[src/rtl/fifo_wr_ctl.sv]
// Frame-buffer to LCD FIFO write controller: requests bursts that fit under the FIFO fill ceiling and streams their words into the FIFO.
// Optional macro FIFO_WR_OVF_EN enables the sticky wr_ovf detector (source valid while FIFO full).
module fifo_wr_ctl #(
  parameter int unsigned FIFO_ALMOSTFULL_DEPTH = 480,
  parameter int unsigned BURST_LEN             = 16,
  parameter int unsigned FRAME_WORDS           = 130560,
  parameter logic [31:0] FRAME_BASE            = 32'h0000_0000
) (
  input  logic        fifo_wr_clk,
  input  logic        rst,
  input  logic        frame_start,
  input  logic [9:0]  fifo_wr_cnt,
  input  logic        fifo_full,
  output logic        fifo_wr_en,
  output logic [31:0] fifo_wr_data,
  output logic        burst_req,
  output logic [31:0] burst_addr,
  output logic [7:0]  burst_len,
  input  logic        burst_ack,
  input  logic        src_valid,
  input  logic [31:0] src_data,
  output logic        src_ready,
  output logic        frame_done,
  output logic        wr_ovf
);

  localparam int unsigned WCW = $clog2(FRAME_WORDS + 1);
  localparam int unsigned FW  = 11;

  typedef enum logic [1:0] {IDLE, CHECK, REQ, DATA} state_e;

  state_e          state_q, state_d;
  logic [WCW-1:0]  word_cnt_q, word_cnt_d;
  logic [7:0]      beat_cnt_q, beat_cnt_d;
  logic            pending_q, pending_d;
  logic            fifo_wr_en_q, fifo_wr_en_d;
  logic [31:0]     fifo_wr_data_q, fifo_wr_data_d;
  logic            burst_req_q, burst_req_d;
  logic [31:0]     burst_addr_q, burst_addr_d;
  logic [7:0]      burst_len_q, burst_len_d;
  logic            frame_done_q, frame_done_d;

  logic [WCW-1:0]  rem_c;
  logic [7:0]      len_c;
  logic [FW-1:0]   fill_c;
  logic            fits_c;
  logic            src_ready_c;
  logic            accept_c;
  logic            last_beat_c;
  logic            restart_c;
  logic [WCW-1:0]  word_sum_c;

  // Next burst size (short at the end of a frame) and whether it fits under the ceiling
  assign rem_c       = WCW'(FRAME_WORDS) - word_cnt_q;
  assign len_c       = (32'(rem_c) < BURST_LEN) ? 8'(rem_c) : 8'(BURST_LEN);
  assign fill_c      = FW'(fifo_wr_cnt) + FW'(len_c);
  assign fits_c      = (fill_c <= FW'(FIFO_ALMOSTFULL_DEPTH));

  // src_ready must react to fifo_full in the same cycle, so it is decoded, not registered
  assign src_ready_c = (state_q == DATA) && !fifo_full;
  assign accept_c    = src_ready_c && src_valid;
  assign last_beat_c = accept_c && (beat_cnt_q == burst_len_q - 8'd1);
  assign restart_c   = pending_q || frame_start;
  assign word_sum_c  = word_cnt_q + WCW'(burst_len_q);

  always_comb begin
    state_d        = state_q;
    word_cnt_d     = word_cnt_q;
    beat_cnt_d     = beat_cnt_q;
    pending_d      = pending_q;
    fifo_wr_en_d   = accept_c;
    fifo_wr_data_d = accept_c ? src_data : fifo_wr_data_q;
    burst_req_d    = burst_req_q;
    burst_addr_d   = burst_addr_q;
    burst_len_d    = burst_len_q;
    frame_done_d   = 1'b0;

    case (state_q)
      IDLE: begin
        if (frame_start) begin
          word_cnt_d = '0;
          state_d    = CHECK;
        end
      end
      CHECK: begin
        if (frame_start) begin
          word_cnt_d = '0;
        end else if (fits_c) begin
          state_d      = REQ;
          burst_req_d  = 1'b1;
          burst_addr_d = FRAME_BASE + (32'(word_cnt_q) << 2);
          burst_len_d  = len_c;
        end
      end
      REQ: begin
        pending_d = restart_c;
        if (burst_ack) begin
          burst_req_d = 1'b0;
          beat_cnt_d  = '0;
          state_d     = DATA;
        end
      end
      DATA: begin
        pending_d = restart_c;
        if (accept_c) begin
          beat_cnt_d = beat_cnt_q + 8'd1;
        end
        // A restart requested mid-burst takes effect only once the burst has drained
        if (last_beat_c) begin
          if (restart_c) begin
            word_cnt_d = '0;
            pending_d  = 1'b0;
            state_d    = CHECK;
          end else if (word_sum_c == WCW'(FRAME_WORDS)) begin
            word_cnt_d   = word_sum_c;
            frame_done_d = 1'b1;
            state_d      = IDLE;
          end else begin
            word_cnt_d = word_sum_c;
            state_d    = CHECK;
          end
        end
      end
      default: state_d = IDLE;
    endcase
  end

  always_ff @(posedge fifo_wr_clk or posedge rst) begin
    if (rst) begin
      state_q        <= IDLE;
      word_cnt_q     <= '0;
      beat_cnt_q     <= '0;
      pending_q      <= 1'b0;
      fifo_wr_en_q   <= 1'b0;
      fifo_wr_data_q <= '0;
      burst_req_q    <= 1'b0;
      burst_addr_q   <= '0;
      burst_len_q    <= '0;
      frame_done_q   <= 1'b0;
    end else begin
      state_q        <= state_d;
      word_cnt_q     <= word_cnt_d;
      beat_cnt_q     <= beat_cnt_d;
      pending_q      <= pending_d;
      fifo_wr_en_q   <= fifo_wr_en_d;
      fifo_wr_data_q <= fifo_wr_data_d;
      burst_req_q    <= burst_req_d;
      burst_addr_q   <= burst_addr_d;
      burst_len_q    <= burst_len_d;
      frame_done_q   <= frame_done_d;
    end
  end

`ifdef FIFO_WR_OVF_EN
  logic wr_ovf_q, wr_ovf_d;

  // Sticky: the source offered a word while the FIFO could not take it
  always_comb begin
    wr_ovf_d = wr_ovf_q;
    if ((state_q == DATA) && src_valid && fifo_full) begin
      wr_ovf_d = 1'b1;
    end
  end

  always_ff @(posedge fifo_wr_clk or posedge rst) begin
    if (rst) begin
      wr_ovf_q <= 1'b0;
    end else begin
      wr_ovf_q <= wr_ovf_d;
    end
  end

  assign wr_ovf = wr_ovf_q;
`else
  assign wr_ovf = 1'b0;
`endif

  assign fifo_wr_en   = fifo_wr_en_q;
  assign fifo_wr_data = fifo_wr_data_q;
  assign burst_req    = burst_req_q;
  assign burst_addr   = burst_addr_q;
  assign burst_len    = burst_len_q;
  assign src_ready    = src_ready_c;
  assign frame_done   = frame_done_q;

endmodule
[config.mk]
export PLATFORM = ihp-sg13g2
export DESIGN_NAME = fifo_wr_ctl
export DESIGN_NICKNAME = d
export VERILOG_FILES = /design/src/rtl/fifo_wr_ctl.sv
export SDC_FILE = /design/constraint.sdc
export NUM_CORES = 1
export LEC_CHECK = 0
export BUFFER_PORTS_ARGS = -buffer_cell sg13g2_buf_4
export CORE_ASPECT_RATIO = 0.7
export CORE_UTILIZATION = 40
export CTS_CLUSTER_SIZE = 7
export DETAILED_ROUTE_END_ITERATION = 12
export GPL_ROUTABILITY_DRIVEN = 0
export PLACE_DENSITY_LB_ADDON = 0.25
export SLEW_MARGIN = 20
export SYNTH_ARGS = -nofsm -noshare
export SYNTH_HDL_FRONTEND = slang
export SYNTH_SLANG_ARGS = --single-unit
[constraint.sdc]
create_clock -name fifo_wr_clk -period 2.8 [get_ports fifo_wr_clk]
set_input_delay 0 -clock fifo_wr_clk [delete_from_list [all_inputs] [get_ports fifo_wr_clk]]
set_output_delay 0 -clock fifo_wr_clk [all_outputs]
set_load 0.02 [all_outputs]
# Yosys cells after proc, flatten, opt, wreduce, memory -nomap -nowiden
# Index checks and enable logic that the tools add are counted.
# word_totals
register_bits	88
inputBits	48
out_inout_bits	77
# classes
n_addsub	5
order_cmp	2
eq_ne	12
n_mux	26
bitwise	1
reduce_logical	15
# ops
cell	count
two-way mux 17 bit	3
case mux 17 bit (2 select lines)	1
two-way mux 8 bit	3
adder 17 x 8 -> 17 bit	1
equality test 17 bit, second input constant	1
less-than comparator 17 x 5 -> 1 bit, second input constant	1
subtractor 17 bit, first input constant	1
case mux 8 bit (2 select lines)	1
inequality test 2 bit, second input constant	6
adder 10 x 8 -> 11 bit	1
less-or-equal comparator 11 x 9 -> 1 bit, second input constant	1
two-way mux 1 bit	10
two-way mux 2 bit	5
AND reduction 3 bit	3
adder 8 x 1 -> 8 bit, second input constant	1
equality test 8 bit	1
case mux 2 bit (4 select lines)	1
subtractor 8 x 1 -> 8 bit, second input constant	1
nonzero test 2 bit	3
AND reduction 5 bit	1
equality test 2 bit, second input constant	2
case mux 1 bit (2 select lines)	2
AND reduction 4 bit	1
logical AND 1 bit	3
7 further kinds	7

# Depth between registers and ports, before layout
# Gate-level depths: netlist (run 1).
# logic_depth
ltp_word	8
mapped_depth	12
mapped_depth_nobuf	9

# Least setup slack after synthesis (run 1)
# Ideal clock, no wire load.
# synth_path
path_type	register to register
startpoint	reg word_cnt_q[12]
endpoint	reg burst_addr_q[2] (netlist: burst_addr[2])
setup_ns	0.119
t_arrival_ns	1.747
required_ns	2.681
slack_ns	0.934
path_stages_with_launch	13
period_less_slack_ns	1.866
path_cell_list	dfrbpq_1 buf_16 and4_2 nand4_1 nor4_2 xnor2_1 nand4_1 a221oi_1 o21ai_1 and2_1 buf_8 buf_16 mux2_1
# synth_via
elab_chain_cells	6
# synth_lines
item	line_no	rtl
start, declared	33	logic [WCW-1:0] word_cnt_q, word_cnt_d;
start signal, assigned	142	word_cnt_q <= word_cnt_d;
subtractor 17 bit	54	assign rem_c = WCW'(FRAME_WORDS) - word_cnt_q;
less-than comparator 17 x 5 -> 1 bit	55	assign len_c = (32'(rem_c) < BURST_LEN) ? 8'(rem_c) : 8'(BURST_LEN);
two-way mux 8 bit	55	
adder 10 x 8 -> 11 bit	56	assign fill_c = FW'(fifo_wr_cnt) + FW'(len_c);
less-or-equal comparator 11 x 9 -> 1 bit	57	assign fits_c = (fill_c <= FW'(FIFO_ALMOSTFULL_DEPTH));
AND reduction 3 bit (no source line)	--	
end signal, assigned	148	burst_addr_q <= burst_addr_d;
end, declared	39	logic [31:0] burst_addr_q, burst_addr_d;
# No other way between the ends.
# A chain may end at the register's enable or synchronous reset.

# Final worst setup path (run 1)
# layout_path
startpoint	reg word_cnt_q[0]
endpoint	reg word_cnt_q[15]
# layout_via
elab_chain_cells	4
# layout_lines
item	line_no	rtl
adder 17 x 8 -> 17 bit	64	assign word_sum_c = word_cnt_q + WCW'(burst_len_q);
two-way mux 17 bit	110	if (restart_c) begin
two-way mux 17 bit	109	if (last_beat_c) begin
case mux 17 bit (2 select lines)	78	case (state_q)
# No other way between the ends. The select of a mux whose other input is x is not followed.

==> results of run 1 <==
[per-stage QoR]
| stage | cell area (sq um) | power [mW] | utilization [%] | hold slack [ps] |
|---|---|---|---|---|
| 5_1_grt | 11000 | 3.96 | 54.4 | 40.3 |
| 2_1_floorplan | 8460 | 2.30 | - | 61.2 |
| 3_5_place_dp | 9580 | 2.54 | 47.6 | 195 |
| 4_1_cts | 11000 | 3.84 | 54.4 | 15.8 |
| 6_report | 11000 | 3.82 | 54.4 | 26.4 |
| 3_3_place_gp | 9580 | 2.53 | 47.6 | 196 |
[path summary, 6_finish.rpt]
| check | start | endpoint | slack (ps) | depth (start not counted) |
|---|---|---|---|---|
| min reg2reg | burst_req | burst_req | 290 | 2 |
| max in group asynchronous | rst | burst_addr[15] | 2030 | 5 |
| max reg2reg | word_cnt_q[0] | word_cnt_q[15] | 420 | 10 |
| min | fifo_full | beat_cnt_q[0] | 30 | 4 |
| max | word_cnt_q[0] | word_cnt_q[15] | 420 | 10 |
| min in group asynchronous | rst | fifo_wr_data[8] | 170 | 3 |
[synth_stat cells (6+ instances only)]
| cell | instances | area (sq um) |
|---|---|---|
| xor2_1 | 9 | 131 |
| dfrbpq_1 | 85 | 4160 |
| a21oi_1 | 25 | 227 |
| nand2b_1 | 10 | 90.7 |
| buf_1 | 31 | 225 |
| buf_2 | 7 | 63.5 |
| nand3_1 | 11 | 99.8 |
| mux2_2 | 6 | 120 |
| buf_8 | 9 | 212 |
| o21ai_1 | 42 | 381 |
| nor2_1 | 34 | 247 |
| mux2_1 | 52 | 943 |
| nand2_1 | 32 | 232 |
| nor3_1 | 15 | 136 |
| inv_1 | 14 | 76.2 |
| nand4_1 | 11 | 120 |
| xnor2_1 | 16 | 232 |
[state kept, by name (all words and copies together), names as in the netlist]
signal and flops:
burst_len 5, burst_req 1, beat_cnt_q 8, burst_addr 17
frame_done 1, fifo_wr_data 32, pending_q 1, word_cnt_q 17
state_q 2, fifo_wr_en 1
[layer usage]
metal,global-route usage [%],share of wire (%),vias to the layer above
Metal4,0,2.1,0
Metal3,12.5,48,70
Metal5,0,0,-
Metal2,16.8,50,1672
Metal1,-,-,1914
[layout make-up]
cell class	count	area share [%]
sequential	85	38.0
clock buffer	17	6.84
timing repair buffer	176	21.5
inverter	14	0.695
tie	19	1.26
clock inverter	11	0.546
multi-input combinational	300	31.2
[power by group through the flow]
stage                     Combinational, mW  Sequential [mW]  Clock (mW)
after floorplan                       0.313             1.98           0
after global placement                0.591             1.94           0
after detailed placement              0.596             1.94           0
after CTS                             0.633             1.93        1.28
after global routing                  0.680             1.95        1.33
final                                 0.628             1.93        1.26
[kinds of logic (layout without fill, tap and decap cells)]
logic type,Yosys count,count (layout),synth area share [%]
compound gates,77,77,8.80
mux,58,58,12.8
flops,85,85,50.0
buf+inv,68,218,8.89
other cells,1,19,0.0872
xor+xnor,25,25,4.36
simple gates,140,140,15.1
[cell usage in the layout (no fill, tap or decap), types with 2 or more instances in the layout]
| master | n |
|---|---|
| buf_4 | 105 |
| dfrbpq_1 | 85 |
| mux2_1 | 52 |
| o21ai_1 | 42 |
| buf_1 | 36 |
| dlygate4sd3_1 | 35 |
| nor2_1 | 34 |
| nand2_1 | 32 |
| inv_1 | 25 |
| a21oi_1 | 25 |
| tielo | 19 |
| xnor2_1 | 16 |
| buf_16 | 16 |
| nor3_1 | 15 |
| nand4_1 | 11 |
| nand3_1 | 11 |
| nand2b_1 | 10 |
| xor2_1 | 9 |
| mux2_2 | 6 |
| a21o_1 | 5 |
| nand3b_1 | 4 |
| and2_1 | 4 |
| nor4_1 | 3 |
| a22oi_1 | 3 |
| nor2b_1 | 3 |
| or2_1 | 2 |
| nor4_2 | 2 |
| a221oi_1 | 2 |
| or3_1 | 2 |
[worst max-delay path, cell delays in order (launching register included)]
cell	delay, ps
dfrbpq_1	220
buf_1	190
nand2_1	150
o21ai_1	150
nand3_1	250
a221oi_1	430
nand3_1	260
nor2_2	190
nand4_1	180
a21o_1	150
a21o_1	120
==> impl_metrics.ini, run 1 <==
[status]
status = complete, but fails checks
violations = fanout limit

[route]
drt_iter0_drc = 151
drc_errors = 0
via_per_inst = 5.88
dr_total_vias = 3656
wl_per_cell_microns = 27.7
firstDrtPassIters = 4
drt-total-wl_mm = 17.2
wl_metal4_microns = 357
wl_metal2_mm = 8.63
drtAntennaViolNets = 0
metal3_wirelength_mm = 8.23

[yosys]
synthFlopType = dfrbpq_1
yosys_warnings = 1
avgSynthCellArea_sq_um = 18.3
syn_inst = 454
ys_ff_latch = 85
synth_seq_area_share_pct = 50.0
synth_cell_types = 37
synth_area_sq_mm = 0.00833

[final_layout]
final-instance-count-excl-fill = 622
nNetsFinal = 661
seqCellArea_sq_mm = 0.00416
syn_to_final_growth_pct = 31.6
multi_input_area_sq_mm = 0.00341
antenna_cells = 0
n_fill_cell = 1090
drive_above_1_share_pct = 21.7

[die]
row_count = 31
ioPinCount = 125
fp.dieArea_sq_mm = 0.0323
core_sq_mm = 0.0201
initial_utilization_pct = 41.3
die_width_microns = 207
tapCellCount = 0
die_y_microns = 156

[global_route]
grt_usage_pct = 7.24
grt-ovfl-total = 0
grt_pass1_vias = 3910
grt_max_degree = 17
antenna_found_initial = 0
grt_pass1_wl_mm = 26.7

[critical_path]
critPathMaxFanout = 8
worstSetupStartpointType = register
path_class = reg -> reg
worst_ep_required_time_ps = 2970
crit_path_end_kind = register
crit_arrival_ps = 2560

[clock_tree]
clkTransAtPathRegs_ps = 30
hold_buffers = 35
cts_setup_buffers = 0
numCtsBuffers = 17
htreeDepth = 4
clock_sinks = 85
ctsResizeCount = 0
cts_tree = done
clock_latency_ps = 300
cts_root_buf = buf_8
clockBufferDepth = 2

[pwr]
switchingPower_mw = 0.756
power_frac_comb_pct = 16.5
swShare_pct = 19.8
clkPwrFrac_pct = 33.0
p_leak_nw = 664
vdd_drop_max_uv = 6090
p_seq_share_pct = 50.6
p_per_area_mw_per_mm2 = 348
p_int_mw = 3.06

[placed_design]
placed_cells = 559
place_ws_ps = 425
portBuffers = 105
hpwlAfterDp_mm = 13.2

[timing]
fin_ws_ps = 420
fin_crit_ps = 2380
worstMarginPinSlew_ps = 409
post-route-period-util_pct = 85.0
rsz0062_at_grt = false
maxSlewHeadroom_pct = 83.7
max_freq_mhz = 420
slew_viol_final = 0
fin_tns_setup_ps = 0
clock_skew_ps = 11.1
drv_fanout = 1
hold_violations = 0
setup_viol = 0

[run]
drv_cap = 0

[min_path]
hp-class = in -> reg
Note: power is estimated with default switching activity, not from simulation.
==> inputs of run 2 (changes only) <==
- ABC_AREA: unset -> 1
==> impl_metrics.ini, run 2 <==
[final_layout]
final-instance-count-excl-fill = 667
fin_area_sq_mm = 0.0109
final_common_cell = buf_4
nNetsFinal = 706
antenna_cells = 0
syn_to_final_growth_pct = 34.7
mostFrequentLayoutCells = buf_4, dfrbpq_1, nand2_1
largest_reg_flops = 32
fin_util_pct = 54.8
drive_above_1_share_pct = 22.3

[critical_path]
path_class = reg -> reg
critPathMaxFanout = 8
r2r_cells = 22
crit_arrival_ps = 2580
crit_path_end_kind = register
r2r-start = word_cnt_q[7]
endpoint = burst_addr[6]
worst_ep_required_time_ps = 2960
reg2reg_slack_ps = 380
startpoint = word_cnt_q[7]
worstSetupStartpointType = register
worst_r2r_endpoint = burst_addr[6]

[global_route]
antenna_found_initial = 0
grt_pass1_wl_mm = 26.6
grt_max_degree = 17
grt-ovfl-total = 0
grt_pass1_vias = 3928
grt_usage_pct = 7.45

[clock_tree]
cts_root_buf = buf_8
cts_tree = done
clock_latency_ps = 290
ctsResizeCount = 0
clock_sinks = 85
clockBufferDepth = 2
htreeDepth = 4
clkTransAtPathRegs_ps = 30
numCtsBuffers = 17

[yosys]
yosys_warnings = 1
yosys.area.top_type = dfrbpq_1
syn_inst = 487
synthFlopType = dfrbpq_1
synth_area_leaders = dfrbpq_1, mux2_1, nand2_1
synth_seq_area_share_pct = 51.5
ys_ff_latch = 85
avgSynthCellArea_sq_um = 16.6
ys_top_cells_by_count = dfrbpq_1, nand2_1, inv_1
synth_area_sq_mm = 0.00808
netlist.area_leader.share_pct = 51.5
synth_most_common_cell = dfrbpq_1
synth_cell_types = 31

[pwr]
p_seq_share_pct = 47.9
clkPwrFrac_pct = 25.9
vdd_drop_max_uv = 30800
switchingPower_mw = 1.19
power_frac_comb_pct = 26.3
p_leak_nw = 648
p_int_mw = 3.68
p_per_area_mw_per_mm2 = 447
swShare_pct = 24.4

[status]
violations = fanout limit
status = complete, but fails checks

[timing]
post-route-period-util_pct = 86.3
setup_viol = 0
clock_skew_ps = 2.49
hold_violations = 0
maxSlewHeadroom_pct = 85.2
worstMarginPinSlew_ps = 370
fin_tns_setup_ps = 0
slew_viol_final = 0
max_freq_mhz = 414
drv_fanout = 1
fin_crit_ps = 2420
rsz0062_at_grt = false
fin_ws_ps = 384

[placed_design]
portBuffers = 105
hpwlAfterDp_mm = 13.2
place_ws_ps = 433
postPlaceCellArea_sq_mm = 0.00951
placed_cells = 604

[route]
dr_total_vias = 3715
drc_errors = 0
drt_iter0_drc = 152
drt-total-wl_mm = 16.9
drtAntennaViolNets = 0
firstDrtPassIters = 4
via_per_inst = 5.57
wl_per_cell_microns = 25.4

[die]
tapCellCount = 0
row_count = 31
die_width_microns = 205
die_y_microns = 154
ioPinCount = 125
initial_utilization_pct = 40.7
fp.dieArea_sq_mm = 0.0315
core_sq_mm = 0.0199

[min_path]
hp-class = in -> reg
min_from = frame_start

[run]
drv_cap = 0
run 2: worst min-delay path by stage:
stage                       endpoint  slack [ps]  cells past startpoint
after floorplan            src_ready          60                      1
after global placement     src_ready         190                      3
after detailed placement   src_ready         190                      3
after CTS                 state_q[1]          10                      4
after global routing      state_q[1]          20                      4
final                     state_q[1]          20                      4
run 2: kinds of logic after synthesis:
group	count (synthesis)	synth area share (%)
and+or+nand+nor	195	20.7
xor gates and xnor gates	25	4.49
buffers and inverters	87	9.00
AOI/OAI and AO/OA	62	7.05
muxes	32	7.18
other	1	0.0898
DFF	85	51.5
run 2: area by class of cell:
| cell class | count | area (sq um) |
|---|---|---|
| fill | 1090 | 8970 |
| sequential | 85 | 4160 |
| timing repair buffer | 169 | 2310 |
| inverter | 52 | 285 |
| tie | 19 | 138 |
| clock inverter | 11 | 59.9 |
| clock buffer | 17 | 749 |
| multi-input combinational | 314 | 3180 |
run 2: worst max-delay path: stages (launching register included):
cell and delay, ps:
dfrbpq_1 240, nand2_2 80, nor3_1 160, nand2_1 120, nand2_1 70, nand2_1 70
nor3_2 130, nand3b_1 160, xnor2_1 140, nand2_1 100, nand2_2 50, nand2_2 60
nand2_2 40, nand2_2 70, nand3_1 70, nand2_2 60, nand2_2 60, nand2_2 50
nand2_2 60, buf_1 180, buf_1 200, nand2_1 80, o21ai_1 50
run 2: metal layers:
layer | share of wire (%) | vias up | track usage, % | wire length [microns]
Metal3 | 45 | 76 | 12.3 | 7640
Metal4 | 2.2 | 2 | 0 | 377
Metal2 | 53 | 1686 | 18.2 | 8890
Metal5 | 0.11 | - | 0 | 18
Metal1 | - | 1951 | - | -
run 2: timing repair:
action,CTS,global route
hold buffers,35,0
endpoints found under the hold margin,34,0
setup buffers,0,0
run 2: power by group through the flow:
stage	Sequential, mW	Clock, mW	Combinational (mW)
floorplan	2.47	0	0.584
global placement	2.34	0	1.23
detailed placement	2.34	0	1.25
CTS	2.33	1.28	1.29
global route	2.37	1.33	1.39
finish	2.33	1.26	1.28
run 2: through the flow:
stage	hold slack (ps)	power (mW)
floorplan	64.4	3.05
global placement	190	3.57
detailed placement	191	3.59
CTS	12.6	4.90
global route	22.9	5.09
finish	20.2	4.86
==> inputs of run 3 (changes only) <==
- BUFFER_PORTS_ARGS: -buffer_cell sg13g2_buf_4 -> unset
- DONT_BUFFER_PORTS: unset -> 1
- HOLD_SLACK_MARGIN: unset -> 0.12
- MAX_ROUTING_LAYER: unset -> Metal4
==> impl_metrics.ini, run 3 (synthesis gave the netlist of run 2 again) <==
[status]
status = complete, but fails checks
violations = fanout limit

[timing]
hold_violations = 0
fin_ws_ps = 225
setup_viol = 0
post-route-period-util_pct = 92.0
max_freq_mhz = 388
rsz0062_at_grt = false
fin_crit_ps = 2580
slew_viol_final = 0
clock_skew_ps = 4.13
worstMarginPinSlew_ps = 364
maxSlewHeadroom_pct = 85.5
fin_tns_setup_ps = 0
drv_fanout = 1

[route]
dr_total_vias = 3401
wl_metal2_mm = 8.60
drtAntennaViolNets = 0
routed.top_layer = Metal4
firstDrtPassIters = 4
via_per_inst = 5.95
drt-total-wl_mm = 16.3
metal3_wirelength_mm = 7.54
drt_iter0_drc = 91
drc_errors = 0
wl_per_cell_microns = 28.5
wl_metal4_microns = 179

[clock_tree]
clkTransAtPathRegs_ps = 30
clockBufferDepth = 2
clock_sinks = 85
cts_tree = done
cts_root_buf = buf_8
clock_latency_ps = 290
cts_setup_buffers = 0
htreeDepth = 4
numCtsBuffers = 17

[critical_path]
critPathMaxFanout = 6
crit_path_end_kind = register
path_class = reg -> reg
worst_ep_required_time_ps = 2950
crit_arrival_ps = 2730
worstSetupStartpointType = register

[pwr]
vdd_drop_max_uv = 5760
p_per_area_mw_per_mm2 = 473
p_leak_nw = 713

[global_route]
grt_usage_pct = 9.91
antenna_found_initial = 0
grt_pass1_wl_mm = 25.5
grt_pass1_vias = 3608
grt_max_degree = 17
grt-ovfl-total = 0

[placed_design]
hpwlAfterDp_mm = 12.4
place_ws_ps = 398
portBuffers = 0

[die]
die_width_microns = 205
fp.dieArea_sq_mm = 0.0315
ioPinCount = 125
initial_utilization_pct = 40.7
die_y_microns = 154
tapCellCount = 0
core_sq_mm = 0.0199
row_count = 31

[final_layout]
drive_above_1_share_pct = 7.69
fin_util_pct = 47.8
final_common_cell = dfrbpq_1
mostFrequentLayoutCells = dfrbpq_1, nand2_1, inv_1
syn_to_final_growth_pct = 17.6
largest_reg_flops = 32
n_fill_cell = 1130
antenna_cells = 0
multi_input_area_sq_mm = 0.00319
nNetsFinal = 611
seqCellArea_sq_mm = 0.00416

[min_path]
hp-class = in -> reg

[run]
drv_cap = 0
## run 3: cell types whose count changed in the layout (fill, tap and decap cells not counted)
cell / before / now
buf_1: 28 / 32
buf_2: 1 / 0
buf_4: 105 / 0
dlygate4sd3_1: 35 / 42
nand2_1: 80 / 79
nand2_2: 13 / 14
## run 3: layer usage
| layer | global-route usage (%) | up-vias |
|---|---|---|
| Metal1 | - | 1768 |
| Metal2 | 17.1 | 1575 |
| Metal3 | 12.0 | 58 |
| Metal4 | 0 | 0 |
| Metal5 | - | - |
## run 3: final timing paths
| check | slack [ps] | start | cells past startpoint | to |
|---|---|---|---|---|
| worst max-delay path | 220 | word_cnt_q[7] | 19 | burst_len[4] |
| worst min-delay path | 200 | src_data[7] | 2 | fifo_wr_data[7] |
| worst max register to register | 220 | word_cnt_q[7] | 19 | burst_len[4] |
| worst min register to register | 290 | word_cnt_q[16] | 2 | word_cnt_q[16] |
| max in group asynchronous | 1750 | rst | 5 | word_cnt_q[7] |
| min in group asynchronous | 340 | rst | 2 | frame_done |
## run 3: report_power, final
part	switching, mW	internal (mW)
clock network	0.391	0.866
registers	0.385	2.16
logic	0.347	0.352
total	1.12	3.37
## run 3: metrics by stage
stage          cells  hold slack (ps)  area (sq um)  power, mW
6_report         572              201          9500       4.50
5_1_grt          572              178          9500       4.71
4_1_cts          572              179          9500       4.54
3_5_place_dp     502             75.9          8000       3.21
3_3_place_gp     502             74.4          8000       3.20
2_1_floorplan    505             64.4          8210       3.05
## run 3: layout make-up
| cell class | instances | area share (%) |
|---|---|---|
| Tie cell | 19 | 1.45 |
| Timing Repair Buffer | 74 | 9.66 |
| Multi-Input combinational cell | 314 | 33.5 |
| Clock inverter | 11 | 0.630 |
| Inverter | 52 | 3.00 |
| Clock buffer | 17 | 7.89 |
| Sequential cell | 85 | 43.8 |
## run 3: timing repair
action,in CTS,in global routing
resized for setup,0,1
hold buffers,42,0
hold endpoints to repair,56,0
setup endpoints to repair,0,1
## run 3: worst max-delay path, stage by stage (launching register included)
cell and delay, ps:
dfrbpq_1 250, nand2_2 70, nor3_1 190, nand2_1 120, nand2_1 60, nand2_1 70, nor3_2 130, nand3b_1 160
xnor2_1 170, nand2_1 70, nand2_2 60, xor2_1 100, nor2_1 100, nand2_2 70, nand2_2 40, nand2_2 70
nand2_2 50, nand2_2 80, dlygate4sd3_1 450, o21ai_1 120
